**src/rtl/bcd_pkg.sv**
```systemverilog
// rtl/bcd_pkg.sv - shared BCD constants and seven-segment table
package bcd_pkg;

  // Largest legal value of a single BCD digit
  localparam logic [3:0] BCD_MAX = 4'd9;

  // All segments off
  localparam logic [6:0] SEG_BLANK = 7'b0000000;

  // Segment patterns {a,b,c,d,e,f,g} for digits 0..9, active-high
  localparam logic [6:0] SEG_TABLE [10] = '{
    7'b1111110, 7'b0110000, 7'b1101101, 7'b1111001, 7'b0110011,
    7'b1011011, 7'b1011111, 7'b1110000, 7'b1111111, 7'b1111011
  };

  // Non-BCD codes cannot occur in the counter, but decode them as dark
  function automatic logic [6:0] seg_decode(input logic [3:0] d);
    if (d > BCD_MAX) return SEG_BLANK;
    return SEG_TABLE[d];
  endfunction

endpackage

```
**src/rtl/bcd_digit.sv**
```systemverilog
// rtl/bcd_digit.sv - single BCD digit up/down cell with load
module bcd_digit
  import bcd_pkg::*;
(
  input  logic       clk,
  input  logic       rst,
  input  logic       inc,
  input  logic       dec,
  input  logic       load,
  input  logic [3:0] load_val,
  output logic [3:0] value,
  output logic       carry_out
);

  logic [3:0] r_value;

  // Digit register: reset, then load, then increment/decrement with roll-over
  always_ff @(posedge clk) begin
    if (rst) begin
      r_value <= 4'd0;
    end else if (load) begin
      r_value <= (load_val > BCD_MAX) ? 4'd0 : load_val;
    end else if (inc) begin
      r_value <= (r_value == BCD_MAX) ? 4'd0 : r_value + 4'd1;
    end else if (dec) begin
      r_value <= (r_value == 4'd0) ? BCD_MAX : r_value - 4'd1;
    end
  end

  // Carry on 9->0 when counting up, borrow on 0->9 when counting down
  assign carry_out = (inc && (r_value == BCD_MAX)) || (dec && (r_value == 4'd0));
  assign value     = r_value;

endmodule

```
**src/rtl/bcd_scan_counter.sv**
```systemverilog
// rtl/bcd_scan_counter.sv - multi-digit BCD counter with multiplexed 7-seg scan
module bcd_scan_counter
  import bcd_pkg::*;
#(
  parameter int DIGITS   = 8,
  parameter int TICK_DIV = 8,
  parameter int SCAN_DIV = 1
) (
  input  logic                      CLK,
  input  logic                      RST,
  input  logic                      EN,
  input  logic                      UP,
  input  logic                      LOAD,
  input  logic [4*DIGITS-1:0]       LOAD_VAL,
  input  logic                      BLANK,
  output logic [4*DIGITS-1:0]       COUNT,
  output logic                      CARRY,
  output logic [$clog2(DIGITS)-1:0] SEL,
  output logic [DIGITS-1:0]         SEG_COM,
  output logic [6:0]                SEG7
);

  localparam int TW = (TICK_DIV > 1) ? $clog2(TICK_DIV) : 1;
  localparam int SW = (SCAN_DIV > 1) ? $clog2(SCAN_DIV) : 1;
  localparam int LW = $clog2(DIGITS);
  localparam logic [TW-1:0] TICK_LAST = TW'(TICK_DIV - 1);
  localparam logic [SW-1:0] SCAN_LAST = SW'(SCAN_DIV - 1);
  localparam logic [LW-1:0] SEL_LAST  = LW'(DIGITS - 1);

  logic [TW-1:0]     r_tick;
  logic [SW-1:0]     r_scan;
  logic [LW-1:0]     r_sel;
  logic              r_carry;
  logic              w_tick_hit;
  logic              w_step;
  logic [DIGITS-1:0] w_inc;
  logic [DIGITS-1:0] w_dec;
  logic [DIGITS-1:0] w_cout;
  logic [3:0]        w_digit;
  logic              w_upper_zero;
  logic              w_blank;

  // A load wins over a step in the same cycle
  assign w_tick_hit = (r_tick == TICK_LAST);
  assign w_step     = EN && w_tick_hit && !LOAD;

  // Count prescaler: advances only while enabled, cleared by reset and load
  always_ff @(posedge CLK) begin
    if (RST || LOAD) begin
      r_tick <= '0;
    end else if (EN) begin
      r_tick <= w_tick_hit ? '0 : r_tick + 1'b1;
    end
  end

  // Digit chain: step enters digit 0, each carry/borrow ripples upward
  genvar gi;
  generate
    for (gi = 0; gi < DIGITS; gi++) begin : g_digit
      if (gi == 0) begin : g_lsd
        assign w_inc[gi] = w_step && UP;
        assign w_dec[gi] = w_step && !UP;
      end else begin : g_upper
        assign w_inc[gi] = w_cout[gi-1] && UP;
        assign w_dec[gi] = w_cout[gi-1] && !UP;
      end
      bcd_digit u_digit (
        .clk       (CLK),
        .rst       (RST),
        .inc       (w_inc[gi]),
        .dec       (w_dec[gi]),
        .load      (LOAD),
        .load_val  (LOAD_VAL[4*gi +: 4]),
        .value     (COUNT[4*gi +: 4]),
        .carry_out (w_cout[gi])
      );
    end
  endgenerate

  // Wrap pulse: carry out of the top digit, visible the cycle after the wrap
  always_ff @(posedge CLK) begin
    if (RST) begin
      r_carry <= 1'b0;
    end else begin
      r_carry <= w_cout[DIGITS-1];
    end
  end

  // Scan prescaler and digit select, free-running regardless of EN
  always_ff @(posedge CLK) begin
    if (RST) begin
      r_scan <= '0;
      r_sel  <= '0;
    end else if (r_scan == SCAN_LAST) begin
      r_scan <= '0;
      r_sel  <= (r_sel == SEL_LAST) ? '0 : r_sel + 1'b1;
    end else begin
      r_scan <= r_scan + 1'b1;
    end
  end

  // Display decode: select digit, blank leading zeros above digit 0, drive commons
  always_comb begin
    w_upper_zero = 1'b1;
    for (int i = 0; i < DIGITS; i++) begin
      if ((i >= int'(r_sel)) && (COUNT[4*i +: 4] != 4'd0)) w_upper_zero = 1'b0;
    end
    w_blank = BLANK && (r_sel != '0) && w_upper_zero;
    w_digit = COUNT[{r_sel, 2'b00} +: 4];
    SEG7    = w_blank ? SEG_BLANK : seg_decode(w_digit);
    for (int i = 0; i < DIGITS; i++) begin
      SEG_COM[i] = (i != (DIGITS - 1 - int'(r_sel)));
    end
  end

  assign SEL   = r_sel;
  assign CARRY = r_carry;

endmodule
```
**config.mk**
```make
export PLATFORM = asap7
export DESIGN_NAME = bcd_scan_counter
export DESIGN_NICKNAME = d
export VERILOG_FILES = /design/src/rtl/bcd_pkg.sv /design/src/rtl/bcd_digit.sv /design/src/rtl/bcd_scan_counter.sv
export SDC_FILE = /design/constraint.sdc
export NUM_CORES = 1
export LEC_CHECK = 0
export BUFFER_PORTS_ARGS = -buffer_cell BUFx4_ASAP7_75t_R
export CORE_AREA = 2 2 12.7 12.9
export CORNER = BC
export CTS_CLUSTER_SIZE = 24
export DETAILED_ROUTE_END_ITERATION = 10
export DIE_AREA = 0 0 14.7 14.9
export PLACE_DENSITY = 0.95
export RECOVER_POWER = 100
export SETUP_SLACK_MARGIN = 10.0
export SYNTH_ARGS = -nofsm -noshare
export SYNTH_HDL_FRONTEND = slang
export SYNTH_SLANG_ARGS = --single-unit
export TNS_END_PERCENT = 100
```
**constraint.sdc**
```tcl
# times in ps, capacitances in fF
create_clock -name CLK -period 572 [get_ports CLK]
set_input_delay 114.4 -clock CLK [delete_from_list [all_inputs] [get_ports CLK]]
set_output_delay 114.4 -clock CLK [all_outputs]
set_load 1 [all_outputs]
```
After elaboration in Yosys (flattened, before gate mapping)
Memories as Yosys holds them, arrays and structs flattened.
Index checks and enable logic that the tools add are counted.
{"block": "totals", "out_inout_bits": 51, "input_bits": 38, "latch_bits": 0, "ramBits": 0, "mem_count": 1, "romBits": 112, "regBits": 40, "wordCells": 215}
{"block": "classes", "shifts": 1, "div_mod_pow": 0, "eq_ne": 17, "mux": 64, "add_sub_neg": 20, "n_reduce_logical": 81, "order_cmp": 17, "n_bitwise": 2, "mul": 0}
{"memory": "(no name shown)", "words": 16, "width": 7, "read_ports": 1, "rd_clocked_by_memory_dff": 0, "write_ports": 0, "line_no": "bcd_pkg.sv:19", "rtl": "return SEG_TABLE[d];"}
{"op": "two-way mux 4 bit", "count": 48}
{"op": "logical AND 1 bit", "count": 43}
{"op": "greater-than comparator 4 bit (second input constant)", "count": 9}
{"op": "two-way mux 7 bit", "count": 5}
{"op": "adder 4 x 1 -> 4 bit (second input constant)", "count": 8}
{"op": "== test 4 bit (second input constant)", "count": 8}
{"op": "logical NOT 4 bit", "count": 8}
{"op": "nonzero test 32 bit", "count": 1}
{"op": "nonzero test 4 bit", "count": 8}
{"op": "indexed part select 32 x 6 -> 4 bit", "count": 1}
{"op": "subtractor 4 x 1 -> 4 bit (second input constant)", "count": 8}
{"op": "nonzero test 3 bit", "count": 9}
{"op": "inequality test 4 bit (first input constant)", "count": 4}
{"op": ">= comparator 3 bit (first input constant)", "count": 3}
{"op": "logical OR 1 bit", "count": 9}
{"op": "two-way mux 1 bit", "count": 9}
{"op": "inequality test 3 x 4 -> 1 bit (first input constant)", "count": 2}
{"op": "adder 3 x 1 -> 3 bit (second input constant)", "count": 2}
{"op": "== test 3 bit (second input constant)", "count": 2}
{"op": ">= comparator 1 x 3 -> 1 bit (first input constant)", "count": 2}
{"op": ">= comparator 2 x 3 -> 1 bit (first input constant)", "count": 2}
{"op": "two-way mux 3 bit", "count": 2}
{"op": ">= comparator 5 bit (second input constant)", "count": 1}
{"op": "NOT 4 -> 5 bit", "count": 1}
{"op": "other kinds (6)", "count": 7}

Longest topological paths before layout
Gate-level depths: netlist of the first run.
{"block": "logic_depth", "word_depth": 28, "depth_mapped": 11, "mapped_depth_nobuf": 7}

By module
A second synthesis of the first run with hierarchy kept.
{"block": "unflattened", "cells_unflattened": 603, "hier_area_um2": 65.814}
{"mod": "bcd_digit", "cells_each": 56, "area_per_inst_um2": 6.036, "n_inst": 8, "seq_area_each_um2": 1.166}
{"mod": "bcd_scan_counter", "cells_each": 155, "area_per_inst_um2": 17.525, "n_inst": 1, "seq_area_each_um2": 2.333}

Least setup slack after synthesis of the first run
Ideal clock, no wire load.
{"block": "synth_path", "kind": "flip-flop to output port", "start": "reg r_sel[0], in the netlist SEL[0]", "end": "out SEG7[3]", "path_stages_with_launch": 9, "slack_ps": 238.0, "arrival_ps": 219.6, "path_buffers": 1, "required_time_ps": 457.6, "cell_sequence": "DFFHQNx1 > BUFx2 > NAND2x1 > OA211x2 > OR3x1 > NAND2x1 > XNOR2x2 > AND2x2 > OA21x2"}
{"block": "synth_between", "elab_chain_cells": 12, "elab_cells_between_ends": 34, "cone_classes": "order compare: 8; shift: 1; mux: 13; bitwise: 1; reduce/logical: 10; memory: 1"}
{"item": "start, declared", "line_no": "bcd_scan_counter.sv:32", "rtl": "logic [LW-1:0] r_sel;"}
{"item": "start signal, assigned", "line_no": "bcd_scan_counter.sv:96", "rtl": "r_sel <= (r_sel == SEL_LAST) ? '0 : r_sel + 1'b1;"}
{"item": "branches (longest 11 deep; another with memory (16 x 7 bit))"}
{"item": "two-way mux 7 bit (*)", "line_no": "bcd_scan_counter.sv:110", "rtl": "SEG7 = w_blank ? SEG_BLANK : seg_decode(w_digit);"}
{"item": "end, declared", "line_no": "bcd_scan_counter.sv:20", "rtl": "output logic [6:0] SEG7"}
Mark *: on every way between the ends. The select of a mux whose other input is x is not followed.

Worst setup path after layout of the first run
{"block": "layout_path", "start": "reg r_sel[1], in the netlist SEL[1]", "end": "out SEG7[3]"}
The elaborated chain is that of the path after synthesis.

==> results of run 1 <==
report_power, final:
group	switching [mW]	internal [mW]
registers	0.0193	0.113
clock network	0.0375	0.0297
logic	0.0751	0.0980
total	0.132	0.240
how the worst max path moves through the flow:
stage | startpoint | endpoint
final | SEL[1] | SEG7[3]
after global routing | SEL[1] | SEG7[3]
after CTS | SEL[1] | SEG7[3]
after detailed placement | LOAD | g_digit[6].u_digit.value[0]
after global placement | LOAD | g_digit[6].u_digit.value[0]
after floorplan | SEL[0] | SEG7[3]
layout make-up:
type | count | area share (%)
clock buffer | 8 | 1.01
inverter | 64 | 3.91
multi-input combinational | 471 | 65.1
sequential | 40 | 15.2
tap | 78 | 2.96
tie | 1 | 0.0569
timing repair buffer | 90 | 11.8
layer usage:
metal	track usage [%]	up-vias	share of wire, %
M3	18.1	678	49
M1	-	2393	-
M5	2.62	2	3.8
M4	2.44	97	14
M2	20.8	3315	33
M7	0	-	0
M6	0	0	0.058
through the flow:
| step | hold slack [ps] | total power [mW] | std cells | setup slack, ps |
|---|---|---|---|---|
| 3_3_place_gp | 52.2 | 0.304 | 744 | 156 |
| 5_1_grt | 57.3 | 0.382 | 752 | 100 |
| 3_5_place_dp | 54.0 | 0.308 | 744 | 150 |
| 6_report | 55.2 | 0.372 | 752 | 106 |
| 2_1_floorplan | 49.5 | 0.269 | 632 | 238 |
| 4_1_cts | 54.9 | 0.371 | 752 | 112 |
logic make-up after synthesis:
logic type	after synthesis	synth area share, %
fa+ha+maj	1	0.187
flops	40	16.6
simple gates	252	33.4
compound gates	202	34.0
other cells	1	0.0623
xor+xnor	16	3.65
buf+inv	120	12.1
flip-flops by register name (all words and copies together) (netlist names):
signal,flops
r_scan,1
CARRY,1
SEL,3
g_digit.u_digit.value,32
r_tick,3
critical path, delay by kind of cell (launching register included):
kind,cells,cell delay (ps)
xor+xnor,1,32
simple gates,3,69
flops,1,73
compound gates,2,64
buf+inv,2,67
placed cells by master (no fill, tap or decap), types with 15 or more instances in the layout:
| master | instances |
|---|---|
| AO21x1_ASAP7_75t_R | 50 |
| NAND2x1_ASAP7_75t_R | 50 |
| AND2x2_ASAP7_75t_R | 24 |
| NOR2x1_ASAP7_75t_R | 27 |
| OA211x2_ASAP7_75t_R | 47 |
| AND3x1_ASAP7_75t_R | 44 |
| OR3x1_ASAP7_75t_R | 42 |
| OR4x1_ASAP7_75t_R | 15 |
| AOI21x1_ASAP7_75t_R | 15 |
| DFFHQNx1_ASAP7_75t_R | 40 |
| INVx1_ASAP7_75t_R | 61 |
| OA21x2_ASAP7_75t_R | 27 |
| BUFx4_ASAP7_75t_R | 91 |
==> results.env, run 1 <==
WORSTSETUPSTARTPOINTTYPE='flip-flop'
MAXCLOCKFREQUENCY_GHz=2.15
PLACEMENTROWS=39
ENDPOINT_KIND='primary output'
CP.REQUIRED_PS=458
FINAL_GP_CONGESTION=0.630
WL_PER_CELL_UM=2.31
TIMING.CRITICAL_PATH.CELLS='INVx1, OA211x2, OR3x1, NAND2x1, XNOR2x2, AND2x2, OA21x2, BUFx4'
SYNTH.YOSYS.SEQ_AREA_SHARE_PCT=16.6
POSTCTSHOLDBUFS=0
VDD_IR_DROP_MAX_mV=2.65
CRIT_ARRIVAL_PS=352
WORSTSKEWPAIRLATENCY_PS=44
DIE_AREA_UM2=219
DIEWIDTH_UM=14.7
WORST_PATH_MAX_DELAY_CELL='DFFHQNx1_ASAP7_75t_R'
YOSYS_MOST_USED_DFF='DFFHQNx1_ASAP7_75t_R'
SYNTH-WARNING-COUNT=1
HOLD_PATH.STARTPOINT='g_digit[1].u_digit.value[3]'
INSTANCE_COUNT_ALONG_THE_MOST_CRITICAL_HOLD_PATH=1
POST_DP_CELL_AREA_UM2=76.4
CTSLONGESTPATHBUFFERS=2
CLOCK_TREE.ROOT_CELL='BUFx4_ASAP7_75t_R'
DRIVE_GT1_SHARE_PCT=38.0
HIGHEST_CELL_DELAY_ON_THE_WORST_TIMING_PATH_PS=73
LAYOUT.CORE_UTILIZATION_PCT=68.6
MAPPEDNETLISTNETS=670
CTS-RESIZED-GATES=0
R2R_SLACK_PS=249
STATUS='finished, final reports clean'
FINAL-MAX-SLEW-VIOLATION-COUNT=0
DRT_FIRST_ITER_VIOLATIONS=309
HOLD_VIOL_FINAL=0
SYNTH_TOP_CELL_AREA_SHARE_PCT=16.6
BUFFER_PORTS.INSERTED=88
CTS-HTREE-LEVELS=2
MIN_DELAY_WORST_ENDPOINT='g_digit[1].u_digit.value[3]'
GRT_START_MAX_NET_PINS=53
FIN_CRIT_PS=466
POST_DRT_VIA_CELL_RATIO=8.62
DIE_HEIGHT_UM=14.9
ROUTE.LAYER.M2.WL_UM=575
RSZ_0062_RAISED_AFTER_GLOBAL_ROUTING='false'
CLK_PIN_SLEW_WORST_PATHS_PS=19
SETUP_TOTAL_NEGATIVE_SLACK_PS=0
MULTI_INPUT_AREA_UM2=50.0
WORST-PATH-MAX-FANOUT=17
SETUP_VIOL=0
NUM-NETS-FINAL=711
DRT-PASS1-ITER-COUNT=6
GRT_REMAINING_OVERFLOW=0
CORE-AREA_UM2=112
POST_SYNTH_MAIN_AREA_CONTRIBUTORS='DFFHQNx1_ASAP7_75t_R 17%, OA211x2_ASAP7_75t_R 7.8%, AO21x1_ASAP7_75t_R 6.2%'
FIRST_PASS_GRT_WIRE_LENGTH_MM=2.72
WORSTREGTOREGCELLS=7
LAYOUT.FILLER_CELLS=593
FINAL_AREA_UM2=76.8
FINAL_ANTENNA_NET_COUNT=0
WORST_R2R_ENDPOINT='CARRY'
GRT_PASS1_VIAS=5613
SYNTHARSTFLOPSHARE_PCT=0
PIN_COUNT=89
CLOCK_TREE_FROM_TRITONCTS='done'
NETLIST_AREA_UM2=70.2
WORST_CLOCK_SKEW_PS=2.93
MAX-CAP-VIOLATIONS=0
SYNTH_CELL_TYPES=48
CTS_SETUP_BUFFERS=0
CTS_INSERTED_BUFFERS=5
TRACK_USAGE_PCT=9.09
MAX_SLEW.WORST_PIN.SLEW_PS=169
SYNTH.AVG_CELL_AREA_UM2=0.111
DRT-TOTAL-WL_MM=1.74
CELL_PWR_DENSITY_nW_PER_UM2=4850
VIAS_AFTER_DETAILED_ROUTING=6485
REGAREA_UM2=11.7
CRITICAL_PATH_CLASS='reg -> out'
M4_LENGTH_UM=249
ANTENNA_CELLS_INSERTED=0
DRT_DRC_VIOLATIONS_LEFT=0
MIN-DELAY-PATH-CLASS='reg -> reg'
INITIAL_CORE_UTILIZATION_PCT=62.7
SYN_TO_FINAL_GROWTH_PCT=9.36
M3ROUTEDLENGTH_UM=844
LEAKAGEPOWER_nW=50.7
PERIOD_SHARE_PCT=81.5
TIMING.RR.START='g_digit[0].u_digit.value[0]'
DP_HPWL_MM=1.31
CTS_NUM_SINKS=40
MAXSLEWHEADROOM_PCT=47.3
POST_SYNTH_INST_COUNT=632
SYNTH.CELLS.MOST_FREQUENT='50 x AO21x1_ASAP7_75t_R, 50 x NAND2x1_ASAP7_75t_R, 48 x INVx1_ASAP7_75t_R'
SYNTH_TOP_AREA_CELL='DFFHQNx1_ASAP7_75t_R'
YS_SEQ_ELEMENTS=40
(Power assumes the default switching activity.)
==> run 2, diff against run 1 <==
--- a/config.mk
+++ b/config.mk
@@ -6,12 +6,12 @@
 export NUM_CORES = 1
 export LEC_CHECK = 0
 export BUFFER_PORTS_ARGS = -buffer_cell BUFx4_ASAP7_75t_R
-export CORE_AREA = 2 2 12.7 12.9
+export CORE_AREA = 2 2 13.7 13.9
 export CORNER = BC
 export CTS_CLUSTER_SIZE = 24
 export DETAILED_ROUTE_END_ITERATION = 10
-export DIE_AREA = 0 0 14.7 14.9
-export PLACE_DENSITY = 0.95
+export DIE_AREA = 0 0 15.7 15.9
+export PLACE_DENSITY = 0.87
 export RECOVER_POWER = 100
 export SETUP_SLACK_MARGIN = 10.0
 export SYNTH_ARGS = -nofsm -noshare
==> constraint.sdc (replaced) <==
# times in ps, capacitances in fF
create_clock -name CLK -period 390 [get_ports CLK]
set_input_delay 78 -clock CLK [delete_from_list [all_inputs] [get_ports CLK]]
set_output_delay 78 -clock CLK [all_outputs]
set_load 1 [all_outputs]
==> results.env, run 2 (synthesis results as in run 1) <==
STATUS='finished, final reports clean'
ENDPOINT_KIND='primary output'
DIEWIDTH_UM=15.7  # +6.8%
CTS-HTREE-LEVELS=2  # unchanged
NUM-NETS-FINAL=717  # +0.84%
DETAILEDPLACE.WORSTSLACK_PS=57.0  # -93.5 ps
CLOCK_TREE_FROM_TRITONCTS='done'
PLACEMENTROWS=43  # +10%
RSZ_0062_RAISED_AFTER_GLOBAL_ROUTING='false'
WORSTSETUPSTARTPOINTTYPE='flip-flop'
CLOCK_TREE.ROOT_CELL='BUFx4_ASAP7_75t_R'
FIN_CRIT_PS=375
R2R_SLACK_PS=76  # -173 ps
DRT-TOTAL-WL_MM=1.72  # -0.98%
MIN-DELAY-PATH-CLASS='reg -> reg'
FINAL_ANTENNA_NET_COUNT=0  # unchanged
WORST-PATH-MAX-FANOUT=41  # +24
MAX-CAP-VIOLATIONS=0  # unchanged
SETUP_VIOL=0  # unchanged
WORST_R2R_ENDPOINT='g_digit[7].u_digit.value[1]'
LARGEST_REGISTER_FFS=32  # unchanged
PERIOD_SHARE_PCT=96.1
LAYOUT.FILLER_CELLS=736  # +24%
DIE_HEIGHT_UM=15.9  # +6.7%
CTS_NUM_SINKS=40  # unchanged
TOP_LIBRARY_CELLS_BY_USAGE_IN_THE_LAYOUT_FILL_AND_TAPS_ASIDE='92 x BUFx4_ASAP7_75t_R, 60 x INVx1_ASAP7_75t_R, 50 x AO21x1_ASAP7_75t_R, 50 x NAND2x1_ASAP7_75t_R, 47 x OA211x2_ASAP7_75t_R'
ANTENNA_CELLS_INSERTED=0  # unchanged
DIE_AREA_UM2=250  # +14%
GRT_START_MAX_NET_PINS=50  # -5.7%
CTS_INSERTED_BUFFERS=5  # unchanged
FIRST_PASS_GRT_WIRE_LENGTH_MM=2.75  # +0.88%
CTS-RESIZED-GATES=0  # unchanged
CORE-AREA_UM2=135  # +20%
VIAS_AFTER_DETAILED_ROUTING=6321  # -2.5%
DRT_DRC_VIOLATIONS_LEFT=0  # unchanged
LAYOUT.CORE_UTILIZATION_PCT=57.7  # -11 points
FINAL_AREA_UM2=77.8  # +1.3%
CLK_PIN_SLEW_WORST_PATHS_PS=19  # about the same
CELL_PWR_DENSITY_nW_PER_UM2=7150  # +48%
GRT_REMAINING_OVERFLOW=0  # unchanged
TIMING.RR.START='g_digit[0].u_digit.value[1]'
FINAL-MAX-SLEW-VIOLATION-COUNT=0  # unchanged
DRIVE_GT1_SHARE_PCT=38.5  # +0.55 points
INITIAL_CORE_UTILIZATION_PCT=52.1  # -11 points
WORST_CLOCK_SKEW_PS=2.48  # -0.456 ps
WORSTREGTOREGCELLS=7  # unchanged
MAXCLOCKFREQUENCY_GHz=2.67
INSTANCE_COUNT_ALONG_THE_MOST_CRITICAL_HOLD_PATH=1  # unchanged
MAX_SLEW.WORST_PIN.SLEW_PS=159  # -9.62 ps
FIN_WS_PS=15.1  # -91.0 ps
SETUP_TOTAL_NEGATIVE_SLACK_PS=0  # unchanged
HOLD_PATH.STARTPOINT='g_digit[1].u_digit.value[3]'
PIN_COUNT=89  # unchanged
GRT_PASS1_VIAS=5578  # -0.62%
POST_DP_CELL_AREA_UM2=77.2  # +1.1%
CRIT_ARRIVAL_PS=297  # -55 ps
DRT-PASS1-ITER-COUNT=4  # -2
FINAL_GP_CONGESTION=0.571  # -9.2%
CTSLONGESTPATHBUFFERS=2  # unchanged
WORSTSKEWPAIRLATENCY_PS=43  # about the same
HOLD_WS_PS=53.7  # -1.44 ps
POSTCTSHOLDBUFS=0  # unchanged
HOLD_VIOL_FINAL=0  # unchanged
VDD_IR_DROP_MAX_mV=2.37  # -10%
LAYOUT_COMMONEST_CELL='BUFx4_ASAP7_75t_R'
CTS_SETUP_BUFFERS=0  # unchanged
CP.REQUIRED_PS=312  # -146 ps
DP_HPWL_MM=1.33  # +0.89%
SYN_TO_FINAL_GROWTH_PCT=10.8
BUFFER_PORTS.INSERTED=88  # unchanged
MAXSLEWHEADROOM_PCT=50.3  # +3.0 points
POST_DRT_VIA_CELL_RATIO=8.25  # -4.3%
WL_PER_CELL_UM=2.25  # -2.8%
DRT_FIRST_ITER_VIOLATIONS=218  # -29%
TRACK_USAGE_PCT=8.14  # -0.94 points
CRITICAL_PATH_CLASS='reg -> out'
MIN_DELAY_WORST_ENDPOINT='g_digit[1].u_digit.value[3]'
LEAKAGEPOWER_nW=51.6  # +1.7%
-- run 2: report_power, final --
group / internal, mW / switching, mW
clock network: 0.0527 / 0.0561
registers: 0.165 / 0.0248
logic: 0.145 / 0.113
-- run 2: worst max-delay path, stage by stage, from the launching register on --
cell and delay [ps]:
DFFHQNx1_ASAP7_75t_R 41, BUFx6f_ASAP7_75t_R 22, NAND2x1_ASAP7_75t_R 12, OA211x2_ASAP7_75t_R 28, OR3x1_ASAP7_75t_R 28, NAND2x1_ASAP7_75t_R 25
XNOR2x2_ASAP7_75t_R 32, AND2x2_ASAP7_75t_R 14, OA21x2_ASAP7_75t_R 16, BUFx4_ASAP7_75t_R 18
-- run 2: routing by layer --
metal  track usage, %  share of wire (%)  vias up  wire length (um)
M1                  -                  -     2405                 -
M2               18.4                 35     3302               601
M3               16.4                 48      557               825
M4               2.50                 13       57               229
M5               2.10                3.8        0                65
M6                  0                  0        0                 0
M7                  0                  0        -                 0
-- run 2: stage by stage --
step	cells	power, mW
global route	766	0.574
CTS	766	0.558
finish	766	0.557
detailed placement	758	0.453
global placement	758	0.449
floorplan	632	0.394
-- run 2: worst max-delay path by stage --
stage                                  endpoint    from  cells past startpoint
finish                                  SEG7[3]  SEL[0]                      9
global route                            SEG7[3]  SEL[2]                      7
CTS                                     SEG7[3]  SEL[2]                      7
detailed placement  g_digit[7].u_digit.value[1]      UP                      8
global placement    g_digit[7].u_digit.value[1]      UP                      8
floorplan                               SEG7[3]  SEL[0]                      8
-- run 2: final cells by class --
cell class / instances / area [um2] / share of cell area, %
clock buffers: 7 / 0.816 / 1.05
inverters: 64 / 3.02 / 3.88
well taps: 86 / 2.51 / 3.22
multi-input cells: 471 / 50.0 / 64.3
flip-flops and latches: 40 / 11.7 / 15.0
clock inverters: 1 / 0.0729 / 0.0937
tie cells: 1 / 0.0437 / 0.0562
repair buffers: 96 / 9.64 / 12.4
==> run 3, diff against run 2 <==
--- a/config.mk
+++ b/config.mk
@@ -6,12 +6,12 @@
 export NUM_CORES = 1
 export LEC_CHECK = 0
 export BUFFER_PORTS_ARGS = -buffer_cell BUFx4_ASAP7_75t_R
-export CORE_AREA = 2 2 13.7 13.9
+export CORE_AREA = 2 2 18.9 19.1
 export CORNER = BC
 export CTS_CLUSTER_SIZE = 24
 export DETAILED_ROUTE_END_ITERATION = 10
-export DIE_AREA = 0 0 15.7 15.9
-export PLACE_DENSITY = 0.87
+export DIE_AREA = 0 0 20.9 21.1
+export PLACE_DENSITY = 0.54
 export RECOVER_POWER = 100
 export SETUP_SLACK_MARGIN = 10.0
 export SYNTH_ARGS = -nofsm -noshare
==> results.env, run 3 (synthesis results as in run 1) <==
STATUS='finished, final reports clean'
DETAILEDPLACE.WORSTSLACK_PS=61.1  # +4.11 ps
CRITICAL_PATH_CLASS='reg -> out'
DRT_FIRST_ITER_VIOLATIONS=155  # -29%
CLK_PIN_SLEW_WORST_PATHS_PS=20  # about the same
INITIAL_CORE_UTILIZATION_PCT=24.9  # -27 points
DIE_HEIGHT_UM=21.1  # +33%
FINAL_GP_CONGESTION=0.544  # -4.8%
SETUP_VIOL=0  # unchanged
POST_DP_CELL_AREA_UM2=78.9  # +2.2%
GRT_PASS1_VIAS=5509  # -1.2%
WORST_CLOCK_SKEW_PS=3.54  # +1.06 ps
WL_PER_CELL_UM=2.52  # +12%
MAX_SLEW.WORST_PIN.SLEW_PS=155  # -4.38 ps
GRT_REMAINING_OVERFLOW=0  # unchanged
WORSTREGTOREGCELLS=7  # unchanged
FINAL-MAX-SLEW-VIOLATION-COUNT=0  # unchanged
LEAKAGEPOWER_nW=52.0  # +0.80%
FIN_CRIT_PS=374  # -1.23 ps
PLACEMENTROWS=62  # +44%
LAYOUT.CORE_UTILIZATION_PCT=28.1  # -30 points
WORSTSETUPSTARTPOINTTYPE='flip-flop'
LAYOUT.FILLER_CELLS=1361  # +85%
CTS-HTREE-LEVELS=2  # unchanged
NUM-NETS-FINAL=723  # +0.84%
BUFFER_PORTS.INSERTED=88  # unchanged
DRIVE_GT1_SHARE_PCT=39.2  # +0.68 points
FIN_TOTAL_PWR_uW=560  # +0.61%
DRT-TOTAL-WL_MM=2.04  # +19%
CTS_NUM_SINKS=40  # unchanged
GRT_START_MAX_NET_PINS=51  # +2.0%
FIRST_PASS_GRT_WIRE_LENGTH_MM=3.07  # +12%
WORST_R2R_ENDPOINT='g_digit[7].u_digit.value[1]'
FINISH.CELL_COUNT_WITHOUT_FILLERS=810  # +5.7%
DIEWIDTH_UM=20.9  # +33%
RSZ_0062_RAISED_AFTER_GLOBAL_ROUTING='false'
TIMING.RR.START='g_digit[0].u_digit.value[1]'
WORSTSKEWPAIRLATENCY_PS=45  # +2 ps
HOLD_WS_PS=52.9  # -0.838 ps
DRT-PASS1-ITER-COUNT=4  # unchanged
ENDPOINT_KIND='primary output'
DP_HPWL_MM=1.56  # +17%
REGAREA_UM2=11.7  # unchanged
PIN_COUNT=89  # unchanged
VDD_IR_DROP_MAX_mV=1.40  # -41%
HOLD_PATH.STARTPOINT='g_digit[1].u_digit.value[3]'
ROUTE.LAYER.M2.WL_UM=843  # +40%
R2R_SLACK_PS=67  # -8 ps
ANTENNA_CELLS_INSERTED=0  # unchanged
MULTI_INPUT_AREA_UM2=50.0  # unchanged
CTS_INSERTED_BUFFERS=5  # unchanged
MIN-DELAY-PATH-CLASS='reg -> reg'
SETUP_TOTAL_NEGATIVE_SLACK_PS=0  # unchanged
CELL_PWR_DENSITY_nW_PER_UM2=7060  # -1.3%
MAXCLOCKFREQUENCY_GHz=2.68  # +0.33%
CTSLONGESTPATHBUFFERS=2  # unchanged
HOLD_VIOL_FINAL=0  # unchanged
TOP_LIBRARY_CELLS_BY_USAGE_IN_THE_LAYOUT_FILL_AND_TAPS_ASIDE='92 x BUFx4_ASAP7_75t_R, 60 x INVx1_ASAP7_75t_R, 50 x AO21x1_ASAP7_75t_R'
POST_DRT_VIA_CELL_RATIO=7.61  # -7.8%
FINAL_ANTENNA_NET_COUNT=0  # unchanged
M4_LENGTH_UM=216  # -5.7%
CRIT_ARRIVAL_PS=296  # about the same
DRT_DRC_VIOLATIONS_LEFT=0  # unchanged
FINAL_AREA_UM2=79.3  # +2.0%
INSTANCE_COUNT_ALONG_THE_MOST_CRITICAL_HOLD_PATH=1  # unchanged
TRACK_USAGE_PCT=5.39  # -2.8 points
WORST-PATH-MAX-FANOUT=36  # -12%
CORE-AREA_UM2=282  # +110%
POSTCTSHOLDBUFS=0  # unchanged
MIN_DELAY_WORST_ENDPOINT='g_digit[1].u_digit.value[3]'
CP.REQUIRED_PS=312  # about the same
SYN_TO_FINAL_GROWTH_PCT=12.9
M3ROUTEDLENGTH_UM=895  # +8.5%
FIN_WS_PS=16.3  # +1.23 ps
MAX-CAP-VIOLATIONS=0  # unchanged
MAXSLEWHEADROOM_PCT=51.7  # +1.4 points
VIAS_AFTER_DETAILED_ROUTING=6165  # -2.5%
CLOCK_TREE.ROOT_CELL='BUFx4_ASAP7_75t_R'
LAYOUT_COMMONEST_CELL='BUFx4_ASAP7_75t_R'
DIE_AREA_UM2=441  # +77%
PERIOD_SHARE_PCT=95.8  # -0.32 points
CLOCK_TREE_FROM_TRITONCTS='done'
LARGEST_REGISTER_FFS=32  # unchanged
NUMPLACEDINSTANCES=802  # +5.8%
-- run 3: final cells by class --
cell class | instances | area share [%]
sequential | 40 | 14.7
tap | 124 | 4.56
clock inverter | 1 | 0.0919
timing repair buffer | 102 | 12.7
tie | 1 | 0.0551
inverter | 64 | 3.80
clock buffer | 7 | 1.03
multi-input combinational | 471 | 63.1
-- run 3: worst max-delay path, stage by stage (launching register included) --
cell and delay [ps]:
DFFHQNx1_ASAP7_75t_R 53, BUFx6f_ASAP7_75t_R 31, NAND2x1_ASAP7_75t_R 9, OA211x2_ASAP7_75t_R 27
OR3x1_ASAP7_75t_R 30, NAND2x2_ASAP7_75t_R 20, XNOR2x2_ASAP7_75t_R 30, AND2x2_ASAP7_75t_R 14
OA21x2_ASAP7_75t_R 16, BUFx4_ASAP7_75t_R 18
-- run 3: worst max path at each step --
stage,cells past startpoint,to,startpoint
after CTS,9,SEG7[3],SEL[0]
after global placement,9,SEG7[3],SEL[0]
final,9,SEG7[3],SEL[0]
after floorplan,8,SEG7[3],SEL[0]
after detailed placement,9,SEG7[3],SEL[0]
after global routing,9,SEG7[3],SEL[0]
-- run 3: what timing repair did --
| item | 4_1_cts | 5_1_grt |
|---|---|---|
| setup endpoints to repair | 1 | 1 |
| setup buffers | 0 | 0 |
| resized for setup | 1 | 1 |
-- run 3: power breakdown --
| part | switching, mW | internal [mW] | total (mW) | leakage, nW |
|---|---|---|---|---|
| Clock | 0.0572 | 0.0527 | 0.110 | 0.701 |
| Combinational | 0.118 | 0.145 | 0.264 | 44.8 |
| Sequential | 0.0213 | 0.165 | 0.186 | 6.47 |
-- run 3: metal layers --
layer | global-route usage (%) | part of all wire [%] | vias to the layer above
M7 | 0 | 0 | -
M1 | - | - | 2417
M2 | 12.9 | 41 | 3347
M4 | 2.22 | 11 | 62
M3 | 9.58 | 44 | 339
M5 | 1.75 | 4.2 | 0
M6 | 0 | 0 | 0
